`src/rtl/dff_ram_pkg.sv`:
```
// rtl/dff_ram_pkg.sv - shared constants and RAM access type for the dff_ram FIFO slice
package dff_ram_pkg;

    localparam int RAM_DW         = 72;
    localparam int RAM_AW         = 3;
    localparam int RAM_DEPTH      = 8;
    localparam int FIFO_LEVEL_MAX = 10;

    typedef enum logic [1:0] {
        RAM_IDLE,
        RAM_RD,
        RAM_WR
    } ram_op_t;

endpackage

```
`src/rtl/fifo_skid_buf2.sv`:
```
// rtl/fifo_skid_buf2.sv - 2-entry output buffer that absorbs the RAM read latency
module fifo_skid_buf2 #(
    parameter int DW = 72
) (
    input  logic          clk,
    input  logic          rst_n,
    input  logic          capture,
    input  logic          pop,
    input  logic [DW-1:0] cap_data,
    output logic          valid,
    output logic [DW-1:0] data,
    output logic [1:0]    cnt
);

    logic [DW-1:0] ent0;
    logic [DW-1:0] ent1;
    logic [1:0]    cnt_q;
    logic          pop_ok;

    assign pop_ok = pop && (cnt_q != 2'd0);

    always_ff @(posedge clk or negedge rst_n) begin
        if (!rst_n) begin
            ent0  <= '0;
            ent1  <= '0;
            cnt_q <= 2'd0;
        end else begin
            case ({capture, pop_ok})
                2'b10: begin
                    if (cnt_q == 2'd0) begin
                        ent0 <= cap_data;
                    end else begin
                        ent1 <= cap_data;
                    end
                    cnt_q <= cnt_q + 2'd1;
                end
                2'b01: begin
                    ent0  <= ent1;
                    cnt_q <= cnt_q - 2'd1;
                end
                2'b11: begin
                    // The arriving word lands behind whatever survives the pop.
                    if (cnt_q == 2'd2) begin
                        ent0 <= ent1;
                        ent1 <= cap_data;
                    end else begin
                        ent0 <= cap_data;
                    end
                end
                default: ;
            endcase
        end
    end

    assign valid = (cnt_q != 2'd0);
    assign data  = ent0;
    assign cnt   = cnt_q;

endmodule

```
`src/rtl/dff_ram_fifo_ctrl.sv`:
```
// rtl/dff_ram_fifo_ctrl.sv - valid/ready FIFO built on the single-port dff_ram_8x72
module dff_ram_fifo_ctrl
    import dff_ram_pkg::*;
#(
    parameter int DW   = RAM_DW,
    parameter int AW   = RAM_AW,
    parameter int OBUF = 2
) (
    input  logic          clk,
    input  logic          rst_n,
    input  logic          in_valid,
    output logic          in_ready,
    input  logic [DW-1:0] in_data,
    output logic          out_valid,
    input  logic          out_ready,
    output logic [DW-1:0] out_data,
    output logic [3:0]    level,
    output logic          ram_wr_n,
    output logic [AW-1:0] ram_address,
    output logic [DW-1:0] ram_wdata,
    input  logic [DW-1:0] ram_rdata
);

    localparam logic [AW-1:0] PTR_ONE = 1;
    localparam logic [AW:0]   CNT_ONE = 1;
    localparam logic [3:0]    LVL_ONE = 4'd1;

    logic [AW-1:0] wr_ptr;
    logic [AW-1:0] rd_ptr;
    logic [AW:0]   ram_cnt;
    logic          rd_inflight;
    logic [DW-1:0] wdata_q;
    logic [1:0]    obuf_cnt;

    logic          pop_now;
    logic          ram_full;
    logic          ram_empty;
    logic [2:0]    occ_next;
    logic          rd_sel;
    logic          wr_sel;
    ram_op_t       ram_op;

    assign pop_now   = out_valid && out_ready;
    // ram_cnt tops out at exactly 2**AW, so its MSB alone marks full.
    assign ram_full  = ram_cnt[AW];
    assign ram_empty = (ram_cnt == '0);
    assign occ_next  = {1'b0, obuf_cnt} + {2'b0, rd_inflight} - {2'b0, pop_now};

    // Reads win the port so the skid buffer never runs dry while the RAM holds data.
    assign rd_sel   = !ram_empty && (occ_next < 3'(OBUF));
    assign in_ready = rst_n && !rd_sel && !ram_full;
    assign wr_sel   = in_valid && in_ready;

    always_comb begin
        ram_op = RAM_IDLE;
        if (rd_sel) begin
            ram_op = RAM_RD;
        end else if (wr_sel) begin
            ram_op = RAM_WR;
        end
    end

    assign ram_wr_n    = (ram_op != RAM_WR);
    assign ram_address = (ram_op == RAM_WR) ? wr_ptr : rd_ptr;
    assign ram_wdata   = (ram_op == RAM_WR) ? in_data : wdata_q;

    always_ff @(posedge clk or negedge rst_n) begin
        if (!rst_n) begin
            wr_ptr      <= '0;
            rd_ptr      <= '0;
            ram_cnt     <= '0;
            rd_inflight <= 1'b0;
            wdata_q     <= '0;
            level       <= 4'd0;
        end else begin
            case (ram_op)
                RAM_WR: begin
                    wr_ptr  <= wr_ptr + PTR_ONE;
                    ram_cnt <= ram_cnt + CNT_ONE;
                    wdata_q <= in_data;
                end
                RAM_RD: begin
                    rd_ptr  <= rd_ptr + PTR_ONE;
                    ram_cnt <= ram_cnt - CNT_ONE;
                end
                default: ;
            endcase
            rd_inflight <= (ram_op == RAM_RD);
            level       <= level + (wr_sel ? LVL_ONE : 4'd0) - (pop_now ? LVL_ONE : 4'd0);
        end
    end

    fifo_skid_buf2 #(
        .DW(DW)
    ) u_obuf (
        .clk      (clk),
        .rst_n    (rst_n),
        .capture  (rd_inflight),
        .pop      (pop_now),
        .cap_data (ram_rdata),
        .valid    (out_valid),
        .data     (out_data),
        .cnt      (obuf_cnt)
    );

endmodule

```
`config.mk`:
```
export PLATFORM = asap7
export DESIGN_NAME = dff_ram_fifo_ctrl
export DESIGN_NICKNAME = d
export VERILOG_FILES = /design/src/rtl/dff_ram_pkg.sv /design/src/rtl/fifo_skid_buf2.sv /design/src/rtl/dff_ram_fifo_ctrl.sv
export SDC_FILE = /design/constraint.sdc
export NUM_CORES = 1
export LEC_CHECK = 0
export BUFFER_PORTS_ARGS = -buffer_cell BUFx4_ASAP7_75t_R
export CORE_MARGIN = 1
export CORE_UTILIZATION = 50
export CORNER = WC
export CTS_CLUSTER_SIZE = 14
export DETAILED_ROUTE_END_ITERATION = 6
export GPL_TIMING_DRIVEN = 1
export PLACE_DENSITY = 0.86
export RECOVER_POWER = 100
export SETUP_SLACK_MARGIN = 40.0
export SYNTH_ARGS = -nofsm -noshare
export SYNTH_HDL_FRONTEND = slang
export SYNTH_SLANG_ARGS = --single-unit
```
`constraint.sdc`:
```
# times in ps, capacitances in fF
create_clock -name clk -period 470 [get_ports clk]
set_clock_uncertainty 15 [all_clocks]
set_input_delay 47 -clock clk [delete_from_list [all_inputs] [get_ports clk]]
set_output_delay 47 -clock clk [all_outputs]
set_load 2 [all_outputs]
```
; Word level (Yosys, flattened, before mapping)
; Index checks and enable logic that the tools add are counted.
[totals]
input_bits = 148
register_bits = 233
out_inout_bits = 154
[op_classes]
reduce_logical = 18
magnitude_cmp = 1
mux = 14
addsub = 10
eq_ne = 10
[op_table]
columns = op, n
row1 = $mux 72, 5
row2 = $pmux 72 s3, 1
row3 = $pmux 72 s2, 1
row4 = $eq 2x2->1 const B, 4
row5 = $pmux 4 s2, 1
row6 = $reduce_bool 2->1, 4
row7 = $add 3x1->3 const B, 2
row8 = $logic_and 1x1->1, 6
row9 = $add 4x1->4, 1
row10 = $add 4x1->4 const B, 1
row11 = $eq 2x1->1 const B, 2
row12 = $logic_not 4->1, 1
row13 = $mux 2, 2
row14 = $ne 2x1->1 const B, 2
row15 = $ne 2x2->1 const B, 2
row16 = $pmux 2 s2, 1
row17 = $sub 4x1->4, 1
row18 = $sub 4x1->4 const B, 1
row19 = $add 2x1->3, 1
row20 = $logic_not 1->1, 3
row21 = $lt 3x2->1 const B, 1
row22 = $mux 3, 1
row23 = $reduce_and 3->1, 1
row24 = $reduce_bool 3->1, 1
row25 = other kinds (6), 7

; Depth between registers and ports, before layout
; Gate-level depths: netlist of the first run.
[depth]
word_depth = 13
ltp_mapped = 9

; Cells and area by module
; From an unflattened synthesis of the first run, not the netlist that was laid out.
[unflattened]
hier_cells = 1049
hier_area_um2 = 171.271
[modules_own_cells]
columns = mod, area_each_um2, seq_area_each_um2, instances, cells_each
row1 = fifo_skid_buf2, 116.057, 55.346, 1, 739
row2 = dff_ram_fifo_ctrl, 55.214, 32.980, 1, 310

; Worst setup path before layout of the first run
; OpenSTA, ideal clock, no wires.
[synth_timing]
kind = reg-to-reg
start = reg u_obuf.cnt_q[1] (netlist: u_obuf.cnt[1])
end = reg level[2]
slack_ps = 3.3
path_stages_with_launch = 10
t_arrival_ps = 417.2
synth_period_minus_slack_ps = 466.7
required_ps = 420.5
path_buffers = 2
cell_sequence = DFFASRHQNx1 BUFx6f AOI21x1 AO211x2 BUFx6f NAND2x2 XNOR2x1 NAND2x1 FAx1 XNOR2x2
[synth_via]
elab_chain_cells = 12
word_cells_on_any_way = 14
cone_classes = add/sub (4) / order compare (1) / mux (2) / reduce/logical (7)
[synth_lines]
columns = item, line
row1 = from (decl), fifo_skid_buf2.sv:17  ; logic [1:0] cnt_q;
row2 = from (signal assigned), fifo_skid_buf2.sv:35  ; cnt_q <= cnt_q + 2'd1;
row3 = from (signal assigned), fifo_skid_buf2.sv:39  ; cnt_q <= cnt_q - 2'd1;
row4 = "parallel branches: the longest is 11 deep, another holds $add 4x1->4", -
row5 = $sub 4x1->4 *, dff_ram_fifo_ctrl.sv:89  ; level <= level + (wr_sel ? LVL_ONE : 4'd0) - (pop_now ? LVL_ONE : 4'd0);
row6 = to (signal assigned), dff_ram_fifo_ctrl.sv:89
row7 = to (decl), dff_ram_fifo_ctrl.sv:17  ; output logic [3:0] level,
; Every way passes the cells marked *.
; A chain may end at the register's enable or synchronous reset.

; Final worst setup path of the first run
[layout_timing]
start = reg u_obuf.cnt_q[1] (netlist: u_obuf.cnt[1])
end = out ram_wdata[8]
[layout_via]
elab_chain_cells = 13
word_cells_on_any_way = 14
cone_classes = add/sub (2) / order compare (1) / eq/ne (1) / mux (3) / reduce/logical (7)
[layout_lines]
columns = item, line
row1 = "parallel branches: the longest is 2 deep, another holds $add 2x1->3", -
row2 = $sub 3x1->3 *, dff_ram_fifo_ctrl.sv:47  ; assign occ_next = {1'b0, obuf_cnt} + {2'b0, rd_inflight} - {2'b0, pop_now};
row3 = $lt 3x2->1 *, dff_ram_fifo_ctrl.sv:50  ; assign rd_sel = !ram_empty && (occ_next < 3'(OBUF));
row4 = $logic_and 1x1->1 *, dff_ram_fifo_ctrl.sv:50
row5 = $logic_not 1->1, dff_ram_fifo_ctrl.sv:51  ; assign in_ready = rst_n && !rd_sel && !ram_full;
row6 = $logic_and 1x1->1 (2 in a row), dff_ram_fifo_ctrl.sv:51
row7 = $logic_and 1x1->1, dff_ram_fifo_ctrl.sv:52  ; assign wr_sel = in_valid && in_ready;
row8 = $mux 2, dff_ram_fifo_ctrl.sv:58  ; end else if (wr_sel) begin
row9 = $mux 2 *, dff_ram_fifo_ctrl.sv:56  ; if (rd_sel) begin
row10 = $eq 2x2->1 *, dff_ram_fifo_ctrl.sv:65  ; assign ram_wdata = (ram_op == RAM_WR) ? in_data : wdata_q;
row11 = $mux 72 *, -
row12 = to (decl), dff_ram_fifo_ctrl.sv:20  ; output logic [DW-1:0] ram_wdata,
; Marks and branches as above.

==> results of run 1 <==
==> state kept, by name, summed over array words and instances, names as in the netlist <==
signal / cells
u_obuf.data: 72
u_obuf.ent1: 72
wdata_q: 72
level: 4
ram_cnt: 4
rd_ptr: 3
wr_ptr: 3
u_obuf.cnt: 2
rd_inflight: 1
==> layout by cell type (no fill, tap or decap) <==
cell,count
AND2x2,75
AND3x1,3
AND3x2,1
AND3x4,1
AND4x1,1
AO211x2,1
AO21x1,147
AO21x2,1
AO22x1,1
AOI211x1,2
AOI21x1,3
AOI22x1,1
BUFx10,3
BUFx12f,12
BUFx16f,1
BUFx2,446
BUFx3,22
BUFx4,256
BUFx4f,3
BUFx6f,72
BUFx8,35
DFFASRHQNx1,233
FAx1,1
INVx1,158
INVx3,2
NAND2x1,118
NAND2x2,36
NOR2x2,1
OA211x2,74
OA21x2,149
OAI21x1,4
OAI22x1,1
OR3x1,2
OR4x1,4
TIEHIx1,233
XNOR2x1,3
XNOR2x2,8
XOR2x2,3
==> path summary, 6_finish.rpt <==
kind | slack (ps) | startpoint | endpoint | cells past startpoint
setup / recovery | -148 | u_obuf.cnt[1] | ram_wdata[8] | 8
hold / removal | 8 | ram_rdata[45] | u_obuf.ent1[45] | 5
setup reg to reg | -71 | u_obuf.cnt[1] | level[2] | 10
hold reg to reg | 74 | level[3] | level[3] | 1
max in group asynchronous | -0.9 | rst_n | u_obuf.ent1[3] | 6
min in group asynchronous | 59 | rst_n | wdata_q[35] | 5
==> final cells by class <==
class | count | area [µm²] | share of cell area (%)
Sequential cell | 233 | 88.3 | 34.5
Timing Repair Buffer | 804 | 74.6 | 29.2
Multi-Input combinational cell | 641 | 64.6 | 25.3
Tie cell | 233 | 10.2 | 3.98
Clock buffer | 46 | 7.01 | 2.74
Inverter | 159 | 6.98 | 2.73
Tap cell | 134 | 3.91 | 1.53
Clock inverter | 1 | 0.0729 | 0.0285
==> kinds of logic after synthesis <==
group	count (synthesis)	share of synthesized area, %
buf+inv	241	9.01
simple gates	241	12.9
xor+xnor	14	1.38
fa+ha+maj	1	0.123
flops	233	53.3
compound gates	384	23.3
other cells	1	0.0264
==> worst max-delay path: cells and delay by family, from the launching register on <==
| family | cells | cell delay [ps] |
|---|---|---|
| buffers and inverters | 3 | 107 |
| and+or+nand+nor | 2 | 53 |
| DFF | 1 | 112 |
| AOI/OAI and AO/OA | 3 | 131 |
==> repair_timing <==
action                     CTS  global route
hold endpoints to repair   401            28
hold buffers               354            28
pin swaps                    3            10
cloned                       6             6
setup buffers               20            29
setup endpoints to repair  171           254
==> per-layer routing <==
metal / share of wire (%) / wire [µm]
M5: 6.7 / 361
M4: 12 / 643
M7: 0 / 0
M3: 54 / 2870
M6: 0 / 0
M2: 28 / 1480
==> where the power goes <==
part           switching [W]  internal, W
registers           0.000142     0.000829
logic               0.000817      0.00101
clock network       0.000167     0.000219
==> stage by stage <==
stage	total power, W	cells	hold slack, ps	cell area (µm²)	setup TNS, ps
CTS	0.00302	2188	0.277	248	-9819
finish	0.00319	2251	8.30	256	-11069
floorplan	0.00202	1347	3.75	176	0
global route	0.00327	2251	-0.626	256	-14683
global placement	0.00244	1761	70.7	209	0
detailed placement	0.00246	1761	72.7	209	0
==> impl_metrics.csv, run 1 <==
group,metric,value,unit
die,die_x,20.2,µm
drt,routed_wl,5.36,mm
cts,ctsLongestPathBuffers,3,
finish,insertedDiodeCount,0,
drt,postRouteAntennaNets,0,
finish,fill_cells,1186,
yosys,yosys.area.top_type,"DFFASRHQNx1",
cts,cts_tree,"done",
drt,num_vias,15200,
die,coreArea,328,µm²
critical_path,cp_max_fo,9,
yosys,syn_area,166,µm²
global_route,grt-busiest-layer,"M3",
die,fp-row-count,67,
finish,syn2layout_area_growth,54.3,%
drt,drc,0,
yosys,synth_area_leaders,"DFFASRHQNx1 (53%), OA21x2 (9.2%), NAND2x1 (8.0%)",
finish,drive_gt1_share,56.8,%
global_route,grt_max_degree,78,
critical_path,cp-start-kind,"register",
placed_design,io_buffer_count,301,
critical_path,path_cells,"AOI21x1 > AO211x2 > NAND2x2 > BUFx3 > BUFx12f > NAND2x1 > OA21x2 > BUFx4",
worst_hold_path,holdCritPathClass,"primary input to register",
finish,final_core_util,77.9,%
cts,ctsHtreeMaxLevel,1,
yosys,synth-seq-area-share,53.3,%
power,leakagePower,2770,nW
cts,cts_sinks,233,
cts,clock_latency,148,ps
yosys,avgSynthCellArea,0.149,µm²
critical_path,worstSetupPathType,"register to output pin",
cts,root_buffer,"BUFx4",
die,fp.dieH,20.2,µm
sta,fmax,1620,MHz
sta,slew_headroom,-69.7,%
cts,cts_made_buffers,28,
yosys,netlist_instances,1115,
drt,route.detailed.wl_per_inst,2.38,µm
job,maxCapViolations,0,
global_route,grt_use_m3,32.6,%
sta,worst_pin_slew,543,ps
placed_design,routabilityCongestion,0.598,
die,die-area,408,µm²
finish,finalNetCount,2249,
yosys,ys.warnings.count,1,
global_route,m4_usage,3.05,%
placed_design,pre_cts_ws,8.83,ps
global_route,grt_pass1_wl,7.46,mm
yosys,synth_commonest_cells,"DFFASRHQNx1 (233), INVx1 (158), NAND2x1 (151)",
global_route,grt_overflow_total,0,
sta,slew_violations,78,
global_route,grt.total_usage,14.2,%
critical_path,worst_ep_arrival_time,556,ps
global_route,grt_util_m2,28.4,%
sta,hold_viol_final,0,
sta,setup_viol,138,
yosys,synth_top_area_share,53.3,%
drt,drt_first_pass_iters,6,
sta,fin_ws,-148,ps
drt,vias_per_cell,6.77,
outcome,violations,"max-slew violations, negative setup slack",
power,power-per-cell-area,12500,nW/µm²
sta,rsz0062_at_grt,"true",
power,ir_drop,0.00398,V
global_route,grt_pass1_vias,14200,
sta,post-route-period-util,131,%
critical_path,setup.worst_path.end_class,"output pin",
outcome,status,"complete, but fails checks",
yosys,synth-seq-cells,233,
drt,drtIter0Drc,413,
yosys,synth.distinct_cells,32,
yosys,ys_async_sr_fraction,100,%
critical_path,crit_slowest_cell,"DFFASRHQNx1",
die,io_pins,302,
critical_path,cpPeakStageDelay,112,ps
die,start_util,50.5,%
yosys,yosysMostFrequentCell,"DFFASRHQNx1",
placed_design,dpl.hpwl,2.76,mm
cts,clk_pin_slew,25,ps
yosys,ys.flop_type,"DFFASRHQNx1",
critical_path,critPathRequiredTime,408,ps
sta,fin_crit,618,ps
No activity file was read; power rests on OpenSTA's default activity.
==> inputs of run 2 (changes only) <==
--- a/config.mk
+++ b/config.mk
@@ -6,13 +6,15 @@
 export NUM_CORES = 1
 export LEC_CHECK = 0
 export BUFFER_PORTS_ARGS = -buffer_cell BUFx4_ASAP7_75t_R
+export CAP_MARGIN = 30
 export CORE_MARGIN = 1
-export CORE_UTILIZATION = 50
+export CORE_UTILIZATION = 51
 export CORNER = WC
+export CTS_BUF_LIST = BUFx8_ASAP7_75t_R
 export CTS_CLUSTER_SIZE = 14
 export DETAILED_ROUTE_END_ITERATION = 6
 export GPL_TIMING_DRIVEN = 1
-export PLACE_DENSITY = 0.86
+export PLACE_DENSITY = 0.87
 export RECOVER_POWER = 100
 export SETUP_SLACK_MARGIN = 40.0
 export SYNTH_ARGS = -nofsm -noshare
==> run 2 against run 1 <==
Effect of this change: the run still ends with max-slew violations, negative setup slack unresolved; core utilization fell by 1.1 points; cell area fell by 3.8%; critical endpoint is now ram_wdata[66]; first-iteration DRC count fell by 28%; routed wire length shrank 5.9%; clock-buffer cell count is 15 lower.
==> impl_metrics.csv, run 2 (same netlist as run 1, synthesis figures left out) <==
group,metric,value,unit
cts,cts_sinks,233,
global_route,grt_pass1_vias,12900,
placed_design,io_buffer_count,301,
sta,hold_viol_final,0,
drt,num_vias,14300,
critical_path,critPathRequiredTime,408,ps
sta,worst_pin_slew,550,ps
drt,drt_first_pass_iters,4,
finish,insertedDiodeCount,0,
sta,fin_crit,606,ps
placed_design,dpl.hpwl,2.71,mm
cts,cts_tree,"done",
sta,setup_viol,268,
power,design_power_total,0.00318,W
global_route,grt_max_degree,80,
critical_path,cp_max_fo,13,
cts,clock_latency,123,ps
power,power-per-cell-area,12900,nW/µm²
die,die-area,401,µm²
sta,fin_ws,-136,ps
critical_path,crit_family,"compound AO/OA/AOI/OAI gates",
critical_path,crit_slowest_cell,"DFFASRHQNx1",
critical_path,worstSetupPathType,"register to output pin",
drt,route.detailed.wl_per_inst,2.42,µm
sta,finalSetupTns,-11485,ps
finish,layout_common_cells,"BUFx4 (276), BUFx2 (251), DFFASRHQNx1 (233), TIEHIx1 (233), INVx1 (174)",
placed_design,routabilityCongestion,0.580,
cts,ctsLongestPathBuffers,3,
critical_path,worst-path-buf-inv,3,
sta,fmax,1650,MHz
cts,cts_made_buffers,29,
global_route,grt.total_usage,13.5,%
die,fp.dieH,20.0,µm
job,maxCapViolations,0,
sta,slew_violations,79,
finish,syn2layout_area_growth,48.5,%
finish,fill_cells,1214,
critical_path,cp-start-kind,"register",
cts,root_buffer,"BUFx8",
power,ir_drop,0.00417,V
drt,postRouteAntennaNets,0,
sta,post-route-period-util,129,%
cts,ctsHtreeMaxLevel,1,
sta,rsz0062_at_grt,"true",
sta,fin_hold_ws,4.99,ps
drt,drtIter0Drc,297,
outcome,status,"complete, but fails checks",
finish,finalNetCount,2077,
critical_path,setup.worst_path.end_class,"output pin",
die,fp-row-count,66,
sta,slew_headroom,-71.7,%
critical_path,worst_ep_arrival_time,544,ps
global_route,grt_overflow_total,0,
global_route,grt_pass1_wl,7.01,mm
die,start_util,51.7,%
finish,drive_gt1_share,53.2,%
die,die_x,20.0,µm
drt,drc,0,
critical_path,cpPeakStageDelay,120,ps
critical_path,path_cells,"AOI21x1 > AO211x2 > NAND2x2 > BUFx4f > BUFx12f > NAND2x1 > OA21x2 > BUFx4",
drt,vias_per_cell,6.90,
die,io_pins,302,
power,leakagePower,2670,nW
finish,layout_commonest_cell,"BUFx4",
worst_hold_path,holdCritPathClass,"primary input to register",
drt,routed_wl,5.04,mm
outcome,violations,"max-slew violations, negative setup slack",
cts,clk_pin_slew,23,ps
die,coreArea,320,µm²
-- run 2: changes by cell type in the layout (fill, tap and decap cells not counted), moves of 11 or more --
cell	previous run	this run
BUFx3	22	11
NAND2x1	118	98
NAND2x2	36	55
BUFx6f	72	51
INVx1	158	174
BUFx4	256	276
BUFx12f	12	30
BUFx2	446	251
-- run 2: worst min-delay path: cells and delay by family --
| kind | cells | cell delay (ps) |
|---|---|---|
| buffers and inverters | 2 | 61 |
| AND/OR/NAND/NOR | 1 | 30 |
| AO/OA/AOI/OAI | 1 | 26 |
-- run 2: worst paths after layout --
check	slack [ps]	to	from	cells past startpoint
max reg2reg	-93	level[2]	u_obuf.cnt[1]	11
max	-136	ram_wdata[66]	u_obuf.cnt[1]	8
min in group asynchronous	98	wr_ptr[1]	rst_n	3
min	5	u_obuf.ent1[17]	ram_rdata[17]	4
min reg2reg	74	level[3]	level[3]	1
max in group asynchronous	-19	u_obuf.ent1[51]	rst_n	4
-- run 2: timing repair --
action                                  4_1_cts  5_1_grt
endpoints found under the setup margin      210      225
hold buffers                                215        0
gates resized for setup                      85      153
gates cloned                                  2       16
setup buffers                                17       28
pin swaps                                     3       10
endpoints found under the hold margin       292        0
-- run 2: where the power goes --
group / total (W) / internal, W / switching, W
sequential: 0.000978 / 0.000830 / 0.000148
combinational: 0.00185 / 0.00103 / 0.000819
clock: 0.000347 / 0.000180 / 0.000167
-- run 2: per-layer routing --
layer / share of wire (%) / GRT usage (%) / routed length [µm]
M2: 28 / 27.5 / 1400
M3: 54 / 30.5 / 2720
M4: 12 / 2.95 / 603
M5: 6.2 / 4.82 / 315
M6: 0 / 0 / 0
M7: 0 / 0 / 0
-- run 2: stage by stage --
step | area [µm²] | cells | worst slack (ps) | utilization [%]
after floorplan | 176 | 1347 | 3.70 | -
after global placement | 209 | 1751 | 13.1 | 65.1
after detailed placement | 209 | 1751 | 7.11 | 65.1
after CTS | 235 | 2035 | -115 | 73.4
after global routing | 246 | 2079 | -147 | 76.8
final | 246 | 2079 | -136 | 76.8
-- run 2: area by class of cell --
class / count / area [µm²] / share of cell area, %
inverters: 159 / 6.98 / 2.84
clock inverters: 19 / 0.904 / 0.367
flip-flops and latches: 233 / 88.3 / 35.9
tie cells: 233 / 10.2 / 4.14
well taps: 132 / 3.85 / 1.56
clock buffers: 31 / 5.42 / 2.20
repair buffers: 632 / 64.8 / 26.3
multi-input cells: 640 / 65.6 / 26.6
